**config.mk**
```make
export PLATFORM = ihp-sg13g2
export DESIGN_NAME = vector_writeback_unit
export DESIGN_NICKNAME = d
export VERILOG_FILES = /design/src/rtl/vector_writeback_unit_pkg.sv /design/src/rtl/vector_writeback_unit_merge_lane.sv /design/src/rtl/vector_writeback_unit.sv
export SDC_FILE = /design/constraint.sdc
export NUM_CORES = 1
export LEC_CHECK = 0
export ABC_CLOCK_PERIOD_IN_PS = 2130
export BUFFER_PORTS_ARGS = -buffer_cell sg13g2_buf_2
export CAP_MARGIN = 0
export CORE_MARGIN = 17
export CORE_UTILIZATION = 59
export CTS_CLUSTER_SIZE = 4
export DETAILED_ROUTE_END_ITERATION = 12
export HOLD_SLACK_MARGIN = 0.06
export PLACE_DENSITY = 0.86
export SLEW_MARGIN = 20
export SYNTH_ARGS = -nofsm -noshare
export SYNTH_HDL_FRONTEND = slang
export SYNTH_SLANG_ARGS = --single-unit
```
**constraint.sdc**
```tcl
create_clock -name clk -period 2.13 [get_ports clk]
set_input_delay 0 -clock clk [delete_from_list [all_inputs] [get_ports clk]]
set_output_delay 0 -clock clk [all_outputs]
set_load 0.05 [all_outputs]
```
**src/rtl/vector_writeback_unit_pkg.sv**
```systemverilog
// Shared encodings for the vector writeback unit: FU status, element width,
// FSM states and beat-count derivation.
package vector_writeback_unit_pkg;

    typedef enum logic [1:0] {
        VEC_ALU_NOP      = 2'd0,
        VEC_ALU_WORKING  = 2'd1,
        VEC_ALU_FINISHED = 2'd2
    } alu_status_e;

    typedef enum logic [2:0] {
        ONE_BYTE   = 3'd0,
        TWO_BYTE   = 3'd1,
        FOUR_BYTE  = 3'd2,
        EIGHT_BYTE = 3'd3
    } vsew_e;

    typedef enum logic [1:0] {
        S_IDLE  = 2'd0,
        S_MERGE = 2'd1,
        S_WRITE = 2'd2,
        S_DONE  = 2'd3
    } wb_state_e;

    function automatic int unsigned nbeats(input int unsigned vlen, input int unsigned beat_width);
        return vlen / beat_width;
    endfunction

    // log2 of element size in bytes; unknown widths fall back to 32-bit elements
    function automatic int unsigned sew_shift(input logic [2:0] vsew);
        case (vsew)
            ONE_BYTE:   return 0;
            TWO_BYTE:   return 1;
            EIGHT_BYTE: return 3;
            default:    return 2;
        endcase
    endfunction

    function automatic logic sew_known(input logic [2:0] vsew);
        return (vsew == ONE_BYTE) || (vsew == TWO_BYTE) ||
               (vsew == FOUR_BYTE) || (vsew == EIGHT_BYTE);
    endfunction

endpackage

```
**src/rtl/vector_writeback_unit_merge_lane.sv**
```systemverilog
// Combinational body/tail/mask merge of a result vector into the old destination.
// VWB_TAIL_AGNOSTIC_EN: tail elements become all-ones instead of old_vd.
module vector_merge_lane
    import vector_writeback_unit_pkg::*;
#(
    parameter int unsigned VLEN = 256,
    parameter int unsigned VL_W = 4
) (
    input  logic [VLEN-1:0] result,
    input  logic [VLEN-1:0] old_vd,
    input  logic [VLEN-1:0] mask,
    input  logic            is_mask,
    input  logic [2:0]      vsew,
    input  logic [VL_W-1:0] vl,
    input  logic            vm,
    output logic [VLEN-1:0] merged
);

    localparam int unsigned NBYTES = VLEN / 8;

    logic [VLEN-1:0] mask_sh;
    int unsigned     shift;

    always_comb begin
        merged  = old_vd;
        mask_sh = '0;
        shift   = sew_shift(vsew);
        if (is_mask) begin
            for (int unsigned i = 0; i < VLEN; i++) begin
                if (i < 32'(vl)) begin
                    merged[i] = result[i];
                end
`ifdef VWB_TAIL_AGNOSTIC_EN
                else begin
                    merged[i] = 1'b1;
                end
`endif
            end
        end else begin
            // walk bytes; element index of byte k is k >> log2(element bytes)
            for (int unsigned k = 0; k < NBYTES; k++) begin
                mask_sh = mask >> (k >> shift);
                if ((k >> shift) < 32'(vl)) begin
                    if (vm || mask_sh[0]) begin
                        merged[k*8 +: 8] = result[k*8 +: 8];
                    end
                end
`ifdef VWB_TAIL_AGNOSTIC_EN
                else begin
                    merged[k*8 +: 8] = '1;
                end
`endif
            end
        end
    end

endmodule

```
**src/rtl/vector_writeback_unit.sv**
```systemverilog
// Captures a finished vector result, merges it with the old destination and
// streams it to the register file in BEAT_WIDTH beats. Option: VWB_TAIL_AGNOSTIC_EN.
module vector_writeback_unit
    import vector_writeback_unit_pkg::*;
#(
    parameter int unsigned VECTOR_SIZE      = 8,
    parameter int unsigned LEN              = 32,
    parameter int unsigned ENTRY_INDEX_SIZE = 3,
    parameter int unsigned BEAT_WIDTH       = 64
) (
    input  logic                                  clk,
    input  logic                                  rst,
    input  logic [1:0]                            alu_status,
    input  logic [VECTOR_SIZE*LEN-1:0]            alu_result,
    input  logic                                  is_mask,
    input  logic [2:0]                            vsew,
    input  logic [ENTRY_INDEX_SIZE:0]             vl,
    input  logic                                  vm,
    input  logic [VECTOR_SIZE*LEN-1:0]            mask,
    input  logic [VECTOR_SIZE*LEN-1:0]            old_vd,
    input  logic [4:0]                            vd_index,
    input  logic                                  wb_ready,
    output logic                                  wb_valid,
    output logic [4:0]                            wb_index,
    output logic [1:0]                            wb_beat,
    output logic [BEAT_WIDTH-1:0]                 wb_data,
    output logic                                  busy,
    output logic                                  wb_done,
    output logic                                  overrun
);

    localparam int unsigned VLEN      = VECTOR_SIZE * LEN;
    localparam int unsigned NBEATS    = nbeats(VLEN, BEAT_WIDTH);
    localparam logic [1:0]  LAST_BEAT = 2'(NBEATS - 1);

    wb_state_e                 state;
    logic [1:0]                prev_status;
    logic [VLEN-1:0]           res_q, old_q, mask_q, merged, merged_q;
    logic                      is_mask_q, vm_q;
    logic [2:0]                vsew_q;
    logic [ENTRY_INDEX_SIZE:0] vl_q;
    logic                      fin_edge;
    logic [BEAT_WIDTH-1:0]     next_data;

    assign fin_edge  = (alu_status == VEC_ALU_FINISHED) && (prev_status != VEC_ALU_FINISHED);
    assign next_data = BEAT_WIDTH'(merged_q >> ((32'(wb_beat) + 32'd1) * BEAT_WIDTH));

    vector_merge_lane #(
        .VLEN (VLEN),
        .VL_W (ENTRY_INDEX_SIZE + 1)
    ) u_merge (
        .result  (res_q),
        .old_vd  (old_q),
        .mask    (mask_q),
        .is_mask (is_mask_q),
        .vsew    (vsew_q),
        .vl      (vl_q),
        .vm      (vm_q),
        .merged  (merged)
    );

    always_ff @(posedge clk or negedge rst) begin
        if (!rst) begin
            state       <= S_IDLE;
            prev_status <= '0;
            res_q       <= '0;
            old_q       <= '0;
            mask_q      <= '0;
            merged_q    <= '0;
            is_mask_q   <= 1'b0;
            vm_q        <= 1'b0;
            vsew_q      <= '0;
            vl_q        <= '0;
            wb_valid    <= 1'b0;
            wb_index    <= '0;
            wb_beat     <= '0;
            wb_data     <= '0;
            busy        <= 1'b0;
            wb_done     <= 1'b0;
            overrun     <= 1'b0;
        end else begin
            prev_status <= alu_status;
            // any fresh completion outside IDLE (DONE included) is dropped and flagged
            if (fin_edge && state != S_IDLE) begin
                overrun <= 1'b1;
            end
            case (state)
                S_IDLE: begin
                    if (fin_edge) begin
                        res_q     <= alu_result;
                        old_q     <= old_vd;
                        mask_q    <= mask;
                        is_mask_q <= is_mask;
                        vm_q      <= vm;
                        vsew_q    <= vsew;
                        vl_q      <= vl;
                        wb_index  <= vd_index;
                        busy      <= 1'b1;
                        state     <= S_MERGE;
                    end
                end
                S_MERGE: begin
                    merged_q <= merged;
                    wb_data  <= merged[BEAT_WIDTH-1:0];
                    wb_beat  <= '0;
                    wb_valid <= 1'b1;
                    state    <= S_WRITE;
                end
                S_WRITE: begin
                    if (wb_ready) begin
                        if (wb_beat == LAST_BEAT) begin
                            wb_valid <= 1'b0;
                            wb_done  <= 1'b1;
                            state    <= S_DONE;
                        end else begin
                            wb_beat <= wb_beat + 2'd1;
                            wb_data <= next_data;
                        end
                    end
                end
                S_DONE: begin
                    wb_done <= 1'b0;
                    busy    <= 1'b0;
                    state   <= S_IDLE;
                end
                default: state <= S_IDLE;
            endcase
        end
    end

    always_ff @(posedge clk) begin
        if (rst && state == S_IDLE && fin_edge) begin
            assert (sew_known(vsew))
            else $error("vector_writeback_unit: unsupported vsew %0d, merging as FOUR_BYTE", vsew);
        end
    end

endmodule

```
Word level (Yosys, flattened, before mapping)
Index checks and enable logic that the tools add are counted.

word-level totals
  register bits after elaboration = 1,112
  input port bits = 787
  output and inout port bits = 75

cells by class
  add/sub/neg operators = 2
  magnitude comparators = 47
  eq/ne operators = 12
  shift-type cells = 65
  multiplexer cells = 100
  reductions and logical operators = 46

operators with widths
  operator                                                                      count
  256-bit by 32-bit >> shifter with 1-bit output                                32
  32-bit by 4-bit less-than comparator with 1-bit output                        32
  8-bit 2-to-1 mux                                                              64
  5-bit by 2-bit >> shifter with 32-bit output (first input constant)           16
  256-bit by 9-bit >> shifter with 64-bit output                                1
  4-bit by 2-bit >> shifter with 32-bit output (first input constant)           8
  241-bit 2-to-1 mux                                                            1
  64-bit 2-to-1 mux                                                             2
  64-bit one-hot mux with 2 select lines                                        1
  3-bit by 2-bit >> shifter with 32-bit output (first input constant)           4
  1-bit by 2-bit >> shifter with 32-bit output (first input constant)           2
  2-bit by 2-bit >> shifter with 32-bit output (first input constant)           2
  1-bit logical OR                                                              32
  4-bit less-than comparator (first input constant)                             7
  1-bit 2-to-1 mux                                                              20
  3-bit by 4-bit less-than comparator with 1-bit output (first input constant)  4
  15-bit 2-to-1 mux                                                             1
  3-bit AND reduction                                                           4
  2-bit 2-to-1 mux                                                              5
  2-bit != test (second input constant)                                         5
  2-bit == test (second input constant)                                         4
  1-bit by 4-bit less-than comparator with 1-bit output (first input constant)  2
  2-bit by 4-bit less-than comparator with 1-bit output (first input constant)  2
  2-bit one-hot mux with 4 select lines                                         1
  other kinds (13)                                                              20

Depth between registers and ports, before layout
Gate-level depths: netlist (run 1).

  depth after elaboration = 9
  gate-level depth with buffers = 12
  mapped depth without buffers = 6

Hierarchy
Synthesis (run 1) repeated with hierarchy kept, for this count alone.

unflattened totals
  cell total of the unflattened synthesis = 3,111
  area total of the unflattened synthesis = 83,760.4 µm²

modules (own cells, without submodules)
  module                 times used  cells an instance  area each (µm²)  sequential area each (µm²)
  vector_writeback_unit  1           2,544              75,626.9         51,340.3
  vector_merge_lane      1           567                8,133.5          0.0

Least setup slack after synthesis (run 1)
Ideal clock, no wire load.

  path kind = register to register
  start = register vsew_q[0]
  end = register wb_data[53]
  data arrival time = 1.331 ns
  path slack = 0.660 ns
  cell stages (with the launch flop) = 12
  period minus slack after synthesis = 1.470 ns
  path through = dfrbpq_1 > buf_16 > buf_16 > buf_16 > buf_8 > or2_1 > o21ai_1 > nand2b_1 > a221oi_1 > buf_4 > mux2_1 > a221oi_1

between the ends
  word-level cells in the longest chain between the ends = 9
  elaborated cells on any way between the ends = 12
  classes of those cells = order compare (1); eq/ne (2); shift (2); mux (5); reduce/logical (2)

ends and longest elaborated chain
  element                                                           line                                                                            RTL
  start, declared                                                   vector_writeback_unit.sv:40                                                     logic [2:0] vsew_q;
  start signal, assigned                                            vector_writeback_unit.sv:95                                                     vsew_q <= vsew;
  3-bit by 2-bit == test with 1-bit output (tied with other cells)  vector_writeback_unit_pkg.sv:31                                                 case (vsew)
  2-bit one-hot mux with 3 select lines (*)                         vector_writeback_unit_pkg.sv:31
  3-bit by 2-bit >> shifter with 32-bit output (*)                  vector_writeback_unit_merge_lane.sv:42, vector_writeback_unit_merge_lane.sv:43
  256-bit by 32-bit >> shifter with 1-bit output                    vector_writeback_unit_merge_lane.sv:42                                          mask_sh = mask >> (k >> shift);
  1-bit logical OR                                                  vector_writeback_unit_merge_lane.sv:44                                          if (vm || mask_sh[0]) begin
  8-bit 2-to-1 mux                                                  vector_writeback_unit_merge_lane.sv:44
  8-bit 2-to-1 mux (*)                                              vector_writeback_unit_merge_lane.sv:43                                          if ((k >> shift) < 32'(vl)) begin
  241-bit 2-to-1 mux (*)                                            vector_writeback_unit_merge_lane.sv:28                                          if (is_mask) begin
  64-bit one-hot mux with 2 select lines (*)                        vector_writeback_unit.sv:87                                                     case (state)
  end signal, assigned                                              vector_writeback_unit.sv:104                                                    wb_data <= merged[BEAT_WIDTH-1:0];
  end signal, assigned                                              vector_writeback_unit.sv:117                                                    wb_data <= next_data;
  end, declared                                                     vector_writeback_unit.sv:26                                                     output logic [BEAT_WIDTH-1:0] wb_data,

Every way passes the cells marked *; elsewhere a longest branch is shown, timed or not.
A chain may end at the register's enable or synchronous reset.

Worst setup path after layout (run 1)
  start = register vl_q[3]
  end = register merged_q[150]

between the ends
  word-level cells in the longest chain between the ends = 3

ends and longest elaborated chain
  element                                                 line                                    RTL
  start, declared                                         vector_writeback_unit.sv:41             logic [ENTRY_INDEX_SIZE:0] vl_q;
  start signal, assigned                                  vector_writeback_unit.sv:96             vl_q <= vl;
  32-bit by 4-bit less-than comparator with 1-bit output  vector_writeback_unit_merge_lane.sv:43
  8-bit 2-to-1 mux                                        vector_writeback_unit_merge_lane.sv:43
  241-bit 2-to-1 mux                                      vector_writeback_unit_merge_lane.sv:28
  end signal, assigned                                    vector_writeback_unit.sv:103            merged_q <= merged;
  end, declared                                           vector_writeback_unit.sv:38             logic [VLEN-1:0] res_q, old_q, mask_q, merged, merged_q;

Every way passes these cells.

==> impl_metrics.prom, run 1 <==
# TYPE chip_impl_metric gauge
chip_impl_metric{name="dp_worst_setup_slack",unit="ns"} 0.002571
chip_impl_info{name="busiest_layer",value="Metal2"} 1
chip_impl_info{name="critical_path.startpoint_type",value="flip-flop"} 1
chip_impl_metric{name="numCtsBuffers",unit=""} 252
chip_impl_metric{name="least_margin_pin_slew",unit="ns"} 0.5759
chip_impl_metric{name="cp.required",unit="ns"} 2.41
chip_impl_metric{name="layout.area.seq",unit="sq mm"} 0.03968
chip_impl_metric{name="finish.instance_area",unit="sq mm"} 0.09880
chip_impl_info{name="postSynth.topFlopCell",value="sg13g2_dfrbpq_1"} 1
chip_impl_metric{name="cts.path.max_buffers",unit=""} 4
chip_impl_metric{name="drtIter0Drc",unit=""} 4965
chip_impl_metric{name="nets",unit=""} 5540
chip_impl_metric{name="final.min_clock_period",unit="ns"} 2.154
chip_impl_metric{name="numClockSinks",unit=""} 810
chip_impl_metric{name="first_global_vias",unit=""} 35510
chip_impl_metric{name="grt_util_metal4",unit="%"} 5.996
chip_impl_metric{name="drt_wl_total",unit="um"} 258900
chip_impl_info{name="failing_checks",value="fanout limit, setup timing"} 1
chip_impl_metric{name="grt_first_pass_wirelength",unit="um"} 339600
chip_impl_info{name="min_delay_worst_endpoint",value="res_q[50]$_DFFE_PN0P_"} 1
chip_impl_metric{name="maxCapViolCount",unit=""} 0
chip_impl_metric{name="detail_route.drc_violations",unit=""} 0
chip_impl_info{name="min-delay-start",value="alu_result[50]"} 1
chip_impl_metric{name="fraction_of_final_layout_cells_sized_beyond_drive_strength_1",unit="%"} 21.63
chip_impl_metric{name="reg2reg_setup_slack",unit="ns"} -0.02
chip_impl_info{name="worst_r2r_startpoint",value="vl_q[3]$_DFFE_PN0P_"} 1
chip_impl_metric{name="post_drt_wl_per_cell",unit="um"} 54.32
chip_impl_metric{name="htreeDepth",unit=""} 5
chip_impl_metric{name="clk_pin_slew_worst_paths",unit="ns"} 0.02
chip_impl_metric{name="fp.coreArea",unit="sq mm"} 0.1148
chip_impl_info{name="synth.top_cells.by_area",value="sg13g2_dfrbpq_1, sg13g2_mux2_1, sg13g2_a221oi_1"} 1
chip_impl_info{name="r2r-end",value="merged_q[150]$_DFFE_PN0P_"} 1
chip_impl_metric{name="seq_area_frac_synth",unit="%"} 57.50
chip_impl_metric{name="finish.utilization",unit="%"} 86.05
chip_impl_metric{name="arrival",unit="ns"} 2.43
chip_impl_metric{name="vias",unit=""} 37820
chip_impl_metric{name="first_pass_iters",unit=""} 6
chip_impl_metric{name="post_drt_via_cell_ratio",unit=""} 7.936
chip_impl_metric{name="synth.cell_area",unit="sq mm"} 0.06902
chip_impl_metric{name="num_rows",unit=""} 89
chip_impl_metric{name="layoutNonFillerInstCount",unit=""} 4766
chip_impl_metric{name="postSynthCellCount",unit=""} 2947
chip_impl_metric{name="max-slew-margin-rel",unit="%"} 77.03
chip_impl_metric{name="use_metal2",unit="%"} 55.29
chip_impl_metric{name="placed_cells_incl_taps",unit=""} 3815
chip_impl_metric{name="number_of_max_fanout_violations_in_the_final_report",unit=""} 1
chip_impl_metric{name="ant_nets",unit=""} 0
chip_impl_info{name="post-synth-top-area-cell",value="sg13g2_dfrbpq_1"} 1
chip_impl_info{name="timing_worst_setup_path_type",value="reg2reg"} 1
chip_impl_metric{name="post-layout-total-power",unit="mW"} 84.48
chip_impl_metric{name="grt_util_all_layers",unit="%"} 21.80
chip_impl_metric{name="die_y",unit="um"} 376.0
chip_impl_metric{name="post-route-worst-setup-slack",unit="ns"} -0.02386
chip_impl_metric{name="nFillCells",unit=""} 2543
chip_impl_metric{name="overflow",unit=""} 0
chip_impl_metric{name="grt_util_metal3",unit="%"} 29.07
chip_impl_metric{name="ios",unit=""} 862
chip_impl_metric{name="placement.io_buffers",unit=""} 623
chip_impl_metric{name="worstHoldPathCells",unit=""} 3
chip_impl_metric{name="nWellTaps",unit=""} 0
chip_impl_metric{name="postSynthRegisterBits",unit=""} 810
chip_impl_metric{name="hpwl",unit="um"} 123800
chip_impl_info{name="hp-class",value="in2reg"} 1
chip_impl_metric{name="postPlaceCellArea",unit="sq mm"} 0.07577
chip_impl_metric{name="synth.distinct_cells",unit=""} 36
chip_impl_metric{name="initial_antenna_violation_count",unit=""} 4
chip_impl_metric{name="gpl_wtd_cong",unit=""} 0.6030
chip_impl_metric{name="chipWidth",unit="um"} 376.0
chip_impl_metric{name="maxClockFrequency",unit="GHz"} 0.4643
chip_impl_metric{name="power_per_cell_area",unit="mW/mm^2"} 855.1
chip_impl_metric{name="yosysTopAreaCellShare",unit="%"} 57.50
chip_impl_info{name="cts_tree",value="built"} 1
chip_impl_metric{name="report.final.setup_viol",unit=""} 1
chip_impl_metric{name="synth_fp_nets",unit=""} 3734
chip_impl_metric{name="report.final.hold_viol_count",unit=""} 0
chip_impl_metric{name="finalMaxSlewViolations",unit=""} 0
chip_impl_info{name="setup.worst_path.end_class",value="flip-flop"} 1
chip_impl_metric{name="die_area",unit="sq mm"} 0.1414
chip_impl_metric{name="power.static_leakage",unit="nW"} 2316
chip_impl_metric{name="worst_ir_drop_vdd",unit="V"} 0.01598
chip_impl_metric{name="worst_skew_pair.late_latency",unit="ns"} 0.43
chip_impl_metric{name="yosys_warnings",unit=""} 1
chip_impl_metric{name="area_growth",unit="%"} 43.15
chip_impl_info{name="outcome",value="finished with violations"} 1
chip_impl_metric{name="initial_core_util",unit="%"} 60.11
chip_impl_info{name="clockRootBuffer",value="sg13g2_buf_16"} 1
chip_impl_metric{name="multi_input_comb_area",unit="sq mm"} 0.02567
chip_impl_metric{name="syn_area_per_cell",unit="sq um"} 23.42
chip_impl_metric{name="final_critical_path_share_of_the_clock_period",unit="%"} 101.1
chip_impl_metric{name="r2r.worst_path.cells",unit=""} 9
chip_impl_metric{name="crit_fanout",unit=""} 8
chip_impl_metric{name="finalClockSkew",unit="ns"} 0.01889
chip_impl_metric{name="grt_start_max_net_pins",unit=""} 17
==> registers in the layout, summed over array words and instances (netlist names), 3 cells and up <==
| signal | count |
|---|---|
| old_q | 256 |
| res_q | 256 |
| merged_q | 192 |
| wb_data | 64 |
| mask_q | 18 |
| wb_index | 5 |
| vl_q | 4 |
| vsew_q | 3 |
==> final cells by class <==
class                           instances  share of cell area (%)
Timing Repair Buffer                 1804                   21.08
Clock inverter                          1                0.007346
Clock buffer                          263                   12.08
Antenna cell                            3                 0.01653
Multi-Input combinational cell       1764                   25.98
Inverter                              121                  0.6758
Sequential cell                       810                   40.17
==> per-stage QoR <==
step / hold slack [ns] / TNS [ns]
finish: 0.1417 / -0.02386
global route: 0.06929 / -0.02637
CTS: 0.06015 / 0
detailed placement: 0.09802 / 0
global placement: 0.09615 / 0
floorplan: 0.03223 / 0
==> cell usage after synthesis, types with 2 or more instances <==
cell type,instances
sg13g2_buf_1,93
sg13g2_xnor2_1,3
sg13g2_nand3_1,18
sg13g2_nor3_1,33
sg13g2_nor2b_2,4
sg13g2_or2_1,10
sg13g2_a21oi_1,81
sg13g2_a21oi_2,2
sg13g2_a22oi_1,51
sg13g2_nor2_2,2
sg13g2_nor2b_1,50
sg13g2_a221oi_1,127
sg13g2_mux2_1,964
sg13g2_and4_1,9
sg13g2_buf_8,28
sg13g2_and2_1,22
sg13g2_or3_1,2
sg13g2_nor2_1,80
sg13g2_a21o_1,25
sg13g2_nand3b_1,16
sg13g2_buf_16,10
sg13g2_nor4_2,6
sg13g2_buf_4,26
sg13g2_nand2_1,80
sg13g2_inv_1,117
sg13g2_nor4_1,4
sg13g2_inv_2,4
sg13g2_o21ai_1,86
sg13g2_nand2b_1,62
sg13g2_nand4_1,22
sg13g2_buf_2,95
sg13g2_dfrbpq_1,810
sg13g2_or4_1,2
==> what timing repair did <==
action	CTS	global route
hold buffers	664	0
pin swaps	1	7
hold endpoints to repair	556	0
setup endpoints to repair	4	80
setup buffers	0	20
gates resized for setup	1	24
==> placed cells by master, fill, tap and decap left out, types with 78 or more instances in the layout <==
cell type	n
sg13g2_a21oi_1	81
sg13g2_a221oi_1	127
sg13g2_buf_1	403
sg13g2_buf_16	263
sg13g2_buf_2	701
sg13g2_dfrbpq_1	809
sg13g2_dlygate4sd3_1	664
sg13g2_inv_1	116
sg13g2_mux2_1	964
sg13g2_nand2_1	78
sg13g2_nor2_1	80
sg13g2_o21ai_1	86
==> layer usage <==
layer,vias to the layer above,wire [um]
Metal1,14880,-
Metal2,18800,118600
Metal3,3946,96140
Metal4,196,42390
Metal5,-,1738
==> worst max-delay path by stage <==
stage               cells after the start                        end  slack, ns                   from
finish                                  9  merged_q[150]$_DFFE_PN0P_      -0.02    vl_q[3]$_DFFE_PN0P_
global route                           10   merged_q[69]$_DFFE_PN0P_      -0.02    vl_q[1]$_DFFE_PN0P_
CTS                                    11  merged_q[247]$_DFFE_PN0P_       0.01  vsew_q[0]$_DFFE_PN0P_
detailed placement                      8  merged_q[148]$_DFFE_PN0P_      0.003  vsew_q[1]$_DFFE_PN0P_
global placement                        8  merged_q[145]$_DFFE_PN0P_       0.02  vsew_q[1]$_DFFE_PN0P_
floorplan                              11    wb_data[53]$_DFFE_PN0P_       0.66  vsew_q[0]$_DFFE_PN0P_
==> power by group <==
group | internal [mW] | total, mW | switching (mW)
logic | 11.0 | 23.7 | 12.7
clock network | 17.9 | 25.5 | 7.59
registers | 30.9 | 35.3 | 4.39
total | 59.8 | 84.5 | 24.7
==> cell families after synthesis <==
family	Yosys count	share of synthesized area, %
AOI/OAI and AO/OA	372	6.170
xor gates and xnor gates	3	0.06310
and+or+nand+nor	425	5.574
buffers and inverters	373	5.353
DFF	810	57.50
muxes	964	25.34
==> critical path, stage by stage (launching register included) <==
cell	delay (ns)
sg13g2_dfrbpq_1	0.25
sg13g2_buf_2	0.16
sg13g2_inv_1	0.12
sg13g2_nor2_1	0.15
sg13g2_a221oi_1	0.10
sg13g2_a221oi_1	0.43
sg13g2_buf_2	0.23
sg13g2_buf_4	0.17
sg13g2_mux2_1	0.20
sg13g2_mux2_1	0.19
(Power assumes the default switching activity.)
==> run 2, diff against run 1 <==
- ABC_CLOCK_PERIOD_IN_PS: 2130 -> 2650
- MAX_ROUTING_LAYER: unset -> Metal4
- clock period: 2.13 -> 2.65 ns (I/O delays scaled with it)
==> run 2 against run 1 <==
- clock skew up 0.0036 ns
- die area did not move
- the flow finishes with violations (fanout limit)
- total power is 20% lower
- critical endpoint is now merged_q[106]$_DFFE_PN0P_
==> impl_metrics.prom, run 2 (synthesized netlist as in run 1, its figures left out) <==
# TYPE chip_impl_metric gauge
chip_impl_metric{name="fin_tns_setup",unit="ns"} 0
chip_impl_metric{name="crit_fanout",unit=""} 8
chip_impl_metric{name="fraction_of_final_layout_cells_sized_beyond_drive_strength_1",unit="%"} 20.64
chip_impl_metric{name="first_pass_iters",unit=""} 7
chip_impl_metric{name="cts_setup_buffers",unit=""} 0
chip_impl_metric{name="cpPeakStageDelay",unit="ns"} 0.66
chip_impl_metric{name="post-route-worst-setup-slack",unit="ns"} 0.1866
chip_impl_info{name="top_registers",value="old_q: 256 flops, res_q: 256 flops, merged_q: 192 flops"} 1
chip_impl_metric{name="detail_route.drc_violations",unit=""} 0
chip_impl_info{name="outcome",value="finished with violations"} 1
chip_impl_metric{name="dp_worst_setup_slack",unit="ns"} 0.3739
chip_impl_metric{name="overflow",unit=""} 0
chip_impl_info{name="layout.cells.most_common_list",value="sg13g2_mux2_1, sg13g2_dfrbpq_1, sg13g2_buf_2"} 1
chip_impl_info{name="failing_checks",value="fanout limit"} 1
chip_impl_metric{name="die_area",unit="sq mm"} 0.1414
chip_impl_metric{name="grt_start_max_net_pins",unit=""} 17
chip_impl_metric{name="area_growth",unit="%"} 41.32
chip_impl_metric{name="post_drt_via_cell_ratio",unit=""} 8.081
chip_impl_metric{name="max-slew-margin-rel",unit="%"} 67.37
chip_impl_metric{name="ant_nets",unit=""} 0
chip_impl_metric{name="insertedDiodeCount",unit=""} 0
chip_impl_metric{name="final_critical_path_share_of_the_clock_period",unit="%"} 92.96
chip_impl_metric{name="initial_core_util",unit="%"} 60.11
chip_impl_metric{name="report.final.hold_viol_count",unit=""} 0
chip_impl_metric{name="worst-path-buf-inv",unit=""} 5
chip_impl_metric{name="nets",unit=""} 5462
chip_impl_info{name="cts_tree",value="built"} 1
chip_impl_metric{name="post_cts_resized",unit=""} 0
chip_impl_metric{name="power_per_cell_area",unit="mW/mm^2"} 692.2
chip_impl_metric{name="num_rows",unit=""} 89
chip_impl_metric{name="number_of_max_fanout_violations_in_the_final_report",unit=""} 1
chip_impl_metric{name="holdWs",unit="ns"} 0.1429
chip_impl_metric{name="maxCapViolCount",unit=""} 0
chip_impl_metric{name="ios",unit=""} 862
chip_impl_metric{name="grt_util_all_layers",unit="%"} 29.15
chip_impl_metric{name="clk_pin_slew_worst_paths",unit="ns"} 0.02
chip_impl_info{name="largest_delay_share_family_worst_path",value="compound AO/OA/AOI/OAI gates"} 1
chip_impl_metric{name="drt_wl_total",unit="um"} 257000
chip_impl_metric{name="initial_antenna_violation_count",unit=""} 0
chip_impl_metric{name="grt_first_pass_wirelength",unit="um"} 331300
chip_impl_metric{name="htreeDepth",unit=""} 5
chip_impl_metric{name="hpwl",unit="um"} 123300
chip_impl_metric{name="least_margin_pin_slew",unit="ns"} 0.8180
chip_impl_metric{name="power.static_leakage",unit="nW"} 2361
chip_impl_metric{name="fp.coreArea",unit="sq mm"} 0.1148
chip_impl_metric{name="die_y",unit="um"} 376.0
chip_impl_info{name="final_common_cell",value="sg13g2_mux2_1"} 1
chip_impl_info{name="critical_path.slowest_cell",value="sg13g2_a221oi_1"} 1
chip_impl_info{name="timing_worst_setup_path_type",value="reg2reg"} 1
chip_impl_metric{name="numCtsBuffers",unit=""} 252
chip_impl_metric{name="drtIter0Drc",unit=""} 4992
chip_impl_metric{name="cp.required",unit="ns"} 2.91
chip_impl_metric{name="finalClockSkew",unit="ns"} 0.02251
chip_impl_metric{name="vias",unit=""} 37860
chip_impl_metric{name="report.final.setup_viol",unit=""} 0
chip_impl_metric{name="maxClockFrequency",unit="GHz"} 0.4059
chip_impl_metric{name="cts_hold_buf",unit=""} 563
chip_impl_metric{name="post_drt_wl_per_cell",unit="um"} 54.87
chip_impl_info{name="clockRootBuffer",value="sg13g2_buf_16"} 1
chip_impl_metric{name="gpl_wtd_cong",unit=""} 0.7643
chip_impl_metric{name="final.min_clock_period",unit="ns"} 2.463
chip_impl_info{name="critPathMostFrequentCell",value="sg13g2_buf_1"} 1
chip_impl_metric{name="worst_skew_pair.late_latency",unit="ns"} 0.43
chip_impl_metric{name="placement.io_buffers",unit=""} 623
chip_impl_metric{name="arrival",unit="ns"} 2.73
chip_impl_info{name="hp-class",value="in2reg"} 1
chip_impl_metric{name="worst_ir_drop_vdd",unit="V"} 0.009421
chip_impl_metric{name="first_global_vias",unit=""} 34740
chip_impl_metric{name="cts.path.max_buffers",unit=""} 4
chip_impl_info{name="critical_path.startpoint_type",value="flip-flop"} 1
chip_impl_metric{name="numClockSinks",unit=""} 810
chip_impl_info{name="setup.worst_path.end_class",value="flip-flop"} 1
chip_impl_info{name="crit_path_cell_trace",value="buf_1 > buf_1 > inv_2 > buf_1 > a22oi_1 > o21ai_1 > a221oi_1 > buf_2 > a21oi_1 > a22oi_1"} 1
chip_impl_metric{name="nWellTaps",unit=""} 0
chip_impl_metric{name="finalMaxSlewViolations",unit=""} 0
chip_impl_metric{name="chipWidth",unit="um"} 376.0
## run 2: changes by cell type in the layout (fill, tap and decap cells not counted), moves of 3 or more
| cell | before | now |
|---|---|---|
| sg13g2_dlygate4sd3_1 | 664 | 627 |
| sg13g2_buf_2 | 701 | 668 |
| sg13g2_buf_1 | 403 | 417 |
| sg13g2_buf_4 | 17 | 5 |
| sg13g2_buf_8 | 19 | 9 |
| sg13g2_antennanp | 3 | 0 |
## run 2: path summary, 6_finish.rpt
kind | slack (ns) | depth (start not counted) | start | end
max in group asynchronous | 1.15 | 7 | rst | merged_q[221]$_DFFE_PN0P_
worst min-delay path | 0.14 | 3 | old_vd[52] | old_q[52]$_DFFE_PN0P_
worst max register to register | 0.19 | 10 | vsew_q[0]$_DFFE_PN0P_ | merged_q[106]$_DFFE_PN0P_
worst max-delay path | 0.19 | 10 | vsew_q[0]$_DFFE_PN0P_ | merged_q[106]$_DFFE_PN0P_
min in group asynchronous | 0.42 | 3 | rst | merged_q[110]$_DFFE_PN0P_
worst min register to register | 0.31 | 2 | wb_done$_DFFE_PN0P_ | wb_done$_DFFE_PN0P_
## run 2: per-stage QoR
stage	total power, mW	area (sq um)	util, %	std cells
global route	68.78	97530	84.95	4685
floorplan	38.89	69020	-	2947
detailed placement	42.74	75360	65.64	3794
finish	67.51	97530	84.95	4685
global placement	42.24	75360	65.64	3794
CTS	63.63	96490	84.04	4621
## run 2: area by class of cell
class	count	area, sq um
clock buffers	263	11930
fillers	2649	17280
multi-input cells	1764	25640
inverters	121	665.9
clock inverters	1	7.258
flip-flops and latches	810	39680
repair buffers	1726	19610
## run 2: worst reg2reg max path, stage by stage, from the launching register on
cell and delay [ns]:
sg13g2_dfrbpq_1 0.24, sg13g2_buf_1 0.18, sg13g2_buf_1 0.21, sg13g2_inv_2 0.10
sg13g2_buf_1 0.14, sg13g2_a22oi_1 0.10, sg13g2_o21ai_1 0.10, sg13g2_a221oi_1 0.66
sg13g2_buf_2 0.31, sg13g2_a21oi_1 0.13, sg13g2_a22oi_1 0.15
## run 2: where the power goes
part	switching, mW	internal [mW]
registers	3.50	24.9
logic	10.1	8.49
clock network	6.14	14.4
## run 2: routing by layer
metal / wire, um / global-route usage, %
Metal5: 0 / -
Metal4: 41840 / 5.366
Metal3: 96150 / 28.24
Metal2: 119000 / 54.09
==> run 3, diff against run 2 <==
- CELL_PAD_IN_SITES_DETAIL_PLACEMENT: unset -> 2
- CELL_PAD_IN_SITES_GLOBAL_PLACEMENT: unset -> 2
- CORE_UTILIZATION: 59 -> 42
==> run 3 against run 2 <==
- the flow finishes with violations (fanout limit, setup timing)
- die area grew 37%
- final cell count shrank 0.43%
- flip-flop and latch count is the same
- setup slack lost 0.19 ns
- wire length grew 20%
- clock-buffer cell count is the same
- non-clock buffer count shrank 25
- design area shrank 0.33%
- via count shrank 0.55%
- fmax shrank 7.2%
- combinational power grew 6%
- first-iteration DRC count shrank 9.7%
- critical path type unchanged
==> impl_metrics.prom, run 3 (synthesized netlist as in run 1, its figures left out) <==
# TYPE chip_impl_metric gauge
chip_impl_info{name="outcome",value="finished with violations"} 1
chip_impl_info{name="failing_checks",value="fanout limit, setup timing"} 1
chip_impl_metric{name="grt_first_pass_wirelength",unit="um"} 389300
chip_impl_info{name="crit_path_cell_trace",value="buf_2 > buf_1 > buf_2 > and2_1 > o21ai_1 > a21o_1 > a221oi_1 > buf_4 > buf_1 > mux2_1 > mux2_1"} 1
chip_impl_metric{name="post_drt_wl_per_cell",unit="um"} 66.02
chip_impl_metric{name="first_global_vias",unit=""} 36290
chip_impl_metric{name="holdWs",unit="ns"} 0.1493
chip_impl_metric{name="detail_route.drc_violations",unit=""} 0
chip_impl_metric{name="post_drt_via_cell_ratio",unit=""} 8.070
chip_impl_metric{name="num_rows",unit=""} 106
chip_impl_metric{name="die_area",unit="sq mm"} 0.1930
chip_impl_metric{name="final_critical_path_share_of_the_clock_period",unit="%"} 100.2
chip_impl_metric{name="power_per_cell_area",unit="mW/mm^2"} 714.1
chip_impl_metric{name="reg2reg_setup_slack",unit="ns"} -0.005
chip_impl_metric{name="placement.io_buffers",unit=""} 623
chip_impl_metric{name="cp.required",unit="ns"} 2.95
chip_impl_metric{name="vias",unit=""} 37650
chip_impl_metric{name="hpwl",unit="um"} 147500
chip_impl_metric{name="fp.coreArea",unit="sq mm"} 0.1621
chip_impl_metric{name="numCtsBuffers",unit=""} 252
chip_impl_info{name="hp-class",value="in2reg"} 1
chip_impl_info{name="min_delay_worst_endpoint",value="res_q[80]$_DFFE_PN0P_"} 1
chip_impl_metric{name="maxClockFrequency",unit="GHz"} 0.3767
chip_impl_info{name="top_registers",value="old_q: 256 flops, res_q: 256 flops, merged_q: 192 flops"} 1
chip_impl_metric{name="grt_start_max_net_pins",unit=""} 17
chip_impl_metric{name="cts.path.max_buffers",unit=""} 4
chip_impl_metric{name="arrival",unit="ns"} 2.95
chip_impl_metric{name="htreeDepth",unit=""} 5
chip_impl_info{name="clockRootBuffer",value="sg13g2_buf_16"} 1
chip_impl_info{name="cts_tree",value="built"} 1
chip_impl_metric{name="worstHoldPathCells",unit=""} 3
chip_impl_info{name="timing_worst_setup_path_type",value="reg2reg"} 1
chip_impl_info{name="setup.worst_path.end_class",value="flip-flop"} 1
chip_impl_metric{name="finalMaxSlewViolations",unit=""} 0
chip_impl_metric{name="nets",unit=""} 5437
chip_impl_metric{name="finalClockSkew",unit="ns"} 0.02504
chip_impl_metric{name="clk_pin_slew_worst_paths",unit="ns"} 0.02
chip_impl_metric{name="drt_wl_total",unit="um"} 308000
chip_impl_metric{name="first_pass_iters",unit=""} 5
chip_impl_metric{name="ant_nets",unit=""} 0
chip_impl_metric{name="r2r.worst_path.cells",unit=""} 11
chip_impl_metric{name="overflow",unit=""} 0
chip_impl_metric{name="maxCapViolCount",unit=""} 0
chip_impl_metric{name="cpPeakStageDelay",unit="ns"} 0.34
chip_impl_metric{name="worst_ir_drop_vdd",unit="V"} 0.01614
chip_impl_metric{name="numClockSinks",unit=""} 810
chip_impl_info{name="largest_delay_share_family_worst_path",value="buffers and inverters"} 1
chip_impl_metric{name="die_y",unit="um"} 439.4
chip_impl_metric{name="worst-path-buf-inv",unit=""} 5
chip_impl_metric{name="gpl_wtd_cong",unit=""} 0.7490
chip_impl_metric{name="chipWidth",unit="um"} 439.4
chip_impl_metric{name="initial_antenna_violation_count",unit=""} 4
chip_impl_metric{name="fraction_of_final_layout_cells_sized_beyond_drive_strength_1",unit="%"} 20.79
chip_impl_info{name="r2r-end",value="merged_q[136]$_DFFE_PN0P_"} 1
chip_impl_info{name="min-delay-start",value="alu_result[80]"} 1
chip_impl_metric{name="area_growth",unit="%"} 40.85
chip_impl_metric{name="crit_fanout",unit=""} 8
chip_impl_metric{name="ios",unit=""} 862
chip_impl_metric{name="post-route-worst-setup-slack",unit="ns"} -0.004952
chip_impl_metric{name="nWellTaps",unit=""} 0
chip_impl_metric{name="dp_worst_setup_slack",unit="ns"} 0.2382
chip_impl_metric{name="initial_core_util",unit="%"} 42.57
chip_impl_metric{name="drtIter0Drc",unit=""} 4509
chip_impl_metric{name="report.final.setup_viol",unit=""} 1
chip_impl_info{name="worst_r2r_startpoint",value="vsew_q[0]$_DFFE_PN0P_"} 1
chip_impl_metric{name="least_margin_pin_slew",unit="ns"} 0.9830
chip_impl_metric{name="number_of_max_fanout_violations_in_the_final_report",unit=""} 1
chip_impl_metric{name="power.static_leakage",unit="nW"} 5051
chip_impl_metric{name="report.final.hold_viol_count",unit=""} 0
chip_impl_metric{name="final.min_clock_period",unit="ns"} 2.655
chip_impl_info{name="critical_path.startpoint_type",value="flip-flop"} 1
chip_impl_info{name="final_common_cell",value="sg13g2_mux2_1"} 1
chip_impl_metric{name="worst_skew_pair.late_latency",unit="ns"} 0.44
chip_impl_info{name="critical_path.slowest_cell",value="sg13g2_a221oi_1"} 1
chip_impl_metric{name="grt_util_all_layers",unit="%"} 25.50
chip_impl_metric{name="max-slew-margin-rel",unit="%"} 60.80
chip_impl_info{name="layout.cells.most_common_list",value="sg13g2_mux2_1, sg13g2_dfrbpq_1, sg13g2_buf_2"} 1
## run 3: what timing repair did
item / 4_1_cts / 5_1_grt
hold buffers: 582 / 34
endpoints found under the setup margin: 0 / 44
resized for setup: 0 / 9
hold endpoints to repair: 552 / 34
setup buffers: 0 / 3
## run 3: power by group
group | total (mW) | switching [mW] | internal, mW
combinational | 19.7 | 11.2 | 8.53
clock | 21.0 | 6.64 | 14.4
sequential | 28.7 | 3.81 | 24.9
total | 69.4 | 21.6 | 47.8
## run 3: cell type report
cell class / instances / area [sq um]
Antenna cell: 5 / 27.22
Clock buffer: 263 / 11930
Clock inverter: 1 / 7.258
Fill cell: 8235 / 64920
Inverter: 121 / 665.9
Multi-Input combinational cell: 1764 / 25640
Sequential cell: 810 / 39680
Timing Repair Buffer: 1701 / 19260
## run 3: metrics by stage
| stage | setup TNS, ns | util, % | power [mW] | cell area, sq um | cells |
|---|---|---|---|---|---|
| floorplan | 0 | - | 38.89 | 69020 | 2947 |
| global placement | 0 | 46.35 | 42.87 | 75140 | 3777 |
| detailed placement | 0 | 46.35 | 43.60 | 75140 | 3777 |
| CTS | 0 | 59.57 | 65.34 | 96580 | 4623 |
| global route | -0.1334 | 59.96 | 70.79 | 97210 | 4665 |
| finish | -0.004952 | 59.96 | 69.42 | 97210 | 4665 |
## run 3: worst min-delay path, delay by kind of cell
family | cells | cell delay [ns]
mux | 1 | 0.09
buf+inv | 2 | 0.43
## run 3: worst max path at each step
stage                          startpoint                         to  slack (ns)  cells after the start
floorplan           vsew_q[0]$_DFFE_PN0P_    wb_data[53]$_DFFE_PN0P_        1.18                     11
global placement    vsew_q[1]$_DFFE_PN0P_  merged_q[140]$_DFFE_PN0P_        0.28                     11
detailed placement    vl_q[3]$_DFFE_PN0P_  merged_q[140]$_DFFE_PN0P_        0.24                     10
CTS                 vsew_q[0]$_DFFE_PN0P_  merged_q[140]$_DFFE_PN0P_        0.15                     11
global route        vsew_q[1]$_DFFE_PN0P_   merged_q[71]$_DFFE_PN0P_       -0.05                     11
finish              vsew_q[0]$_DFFE_PN0P_  merged_q[136]$_DFFE_PN0P_      -0.005                     11
## run 3: per-layer routing
layer   wire length, um  GRT usage (%)  vias up  share of wire [%]
Metal2           162600          50.08    20000                 53
Metal5                0              -        -                  0
Metal1                -              -    14660                  -
Metal3           110800          23.87     2989                 36
Metal4            34680          2.955        0                 11
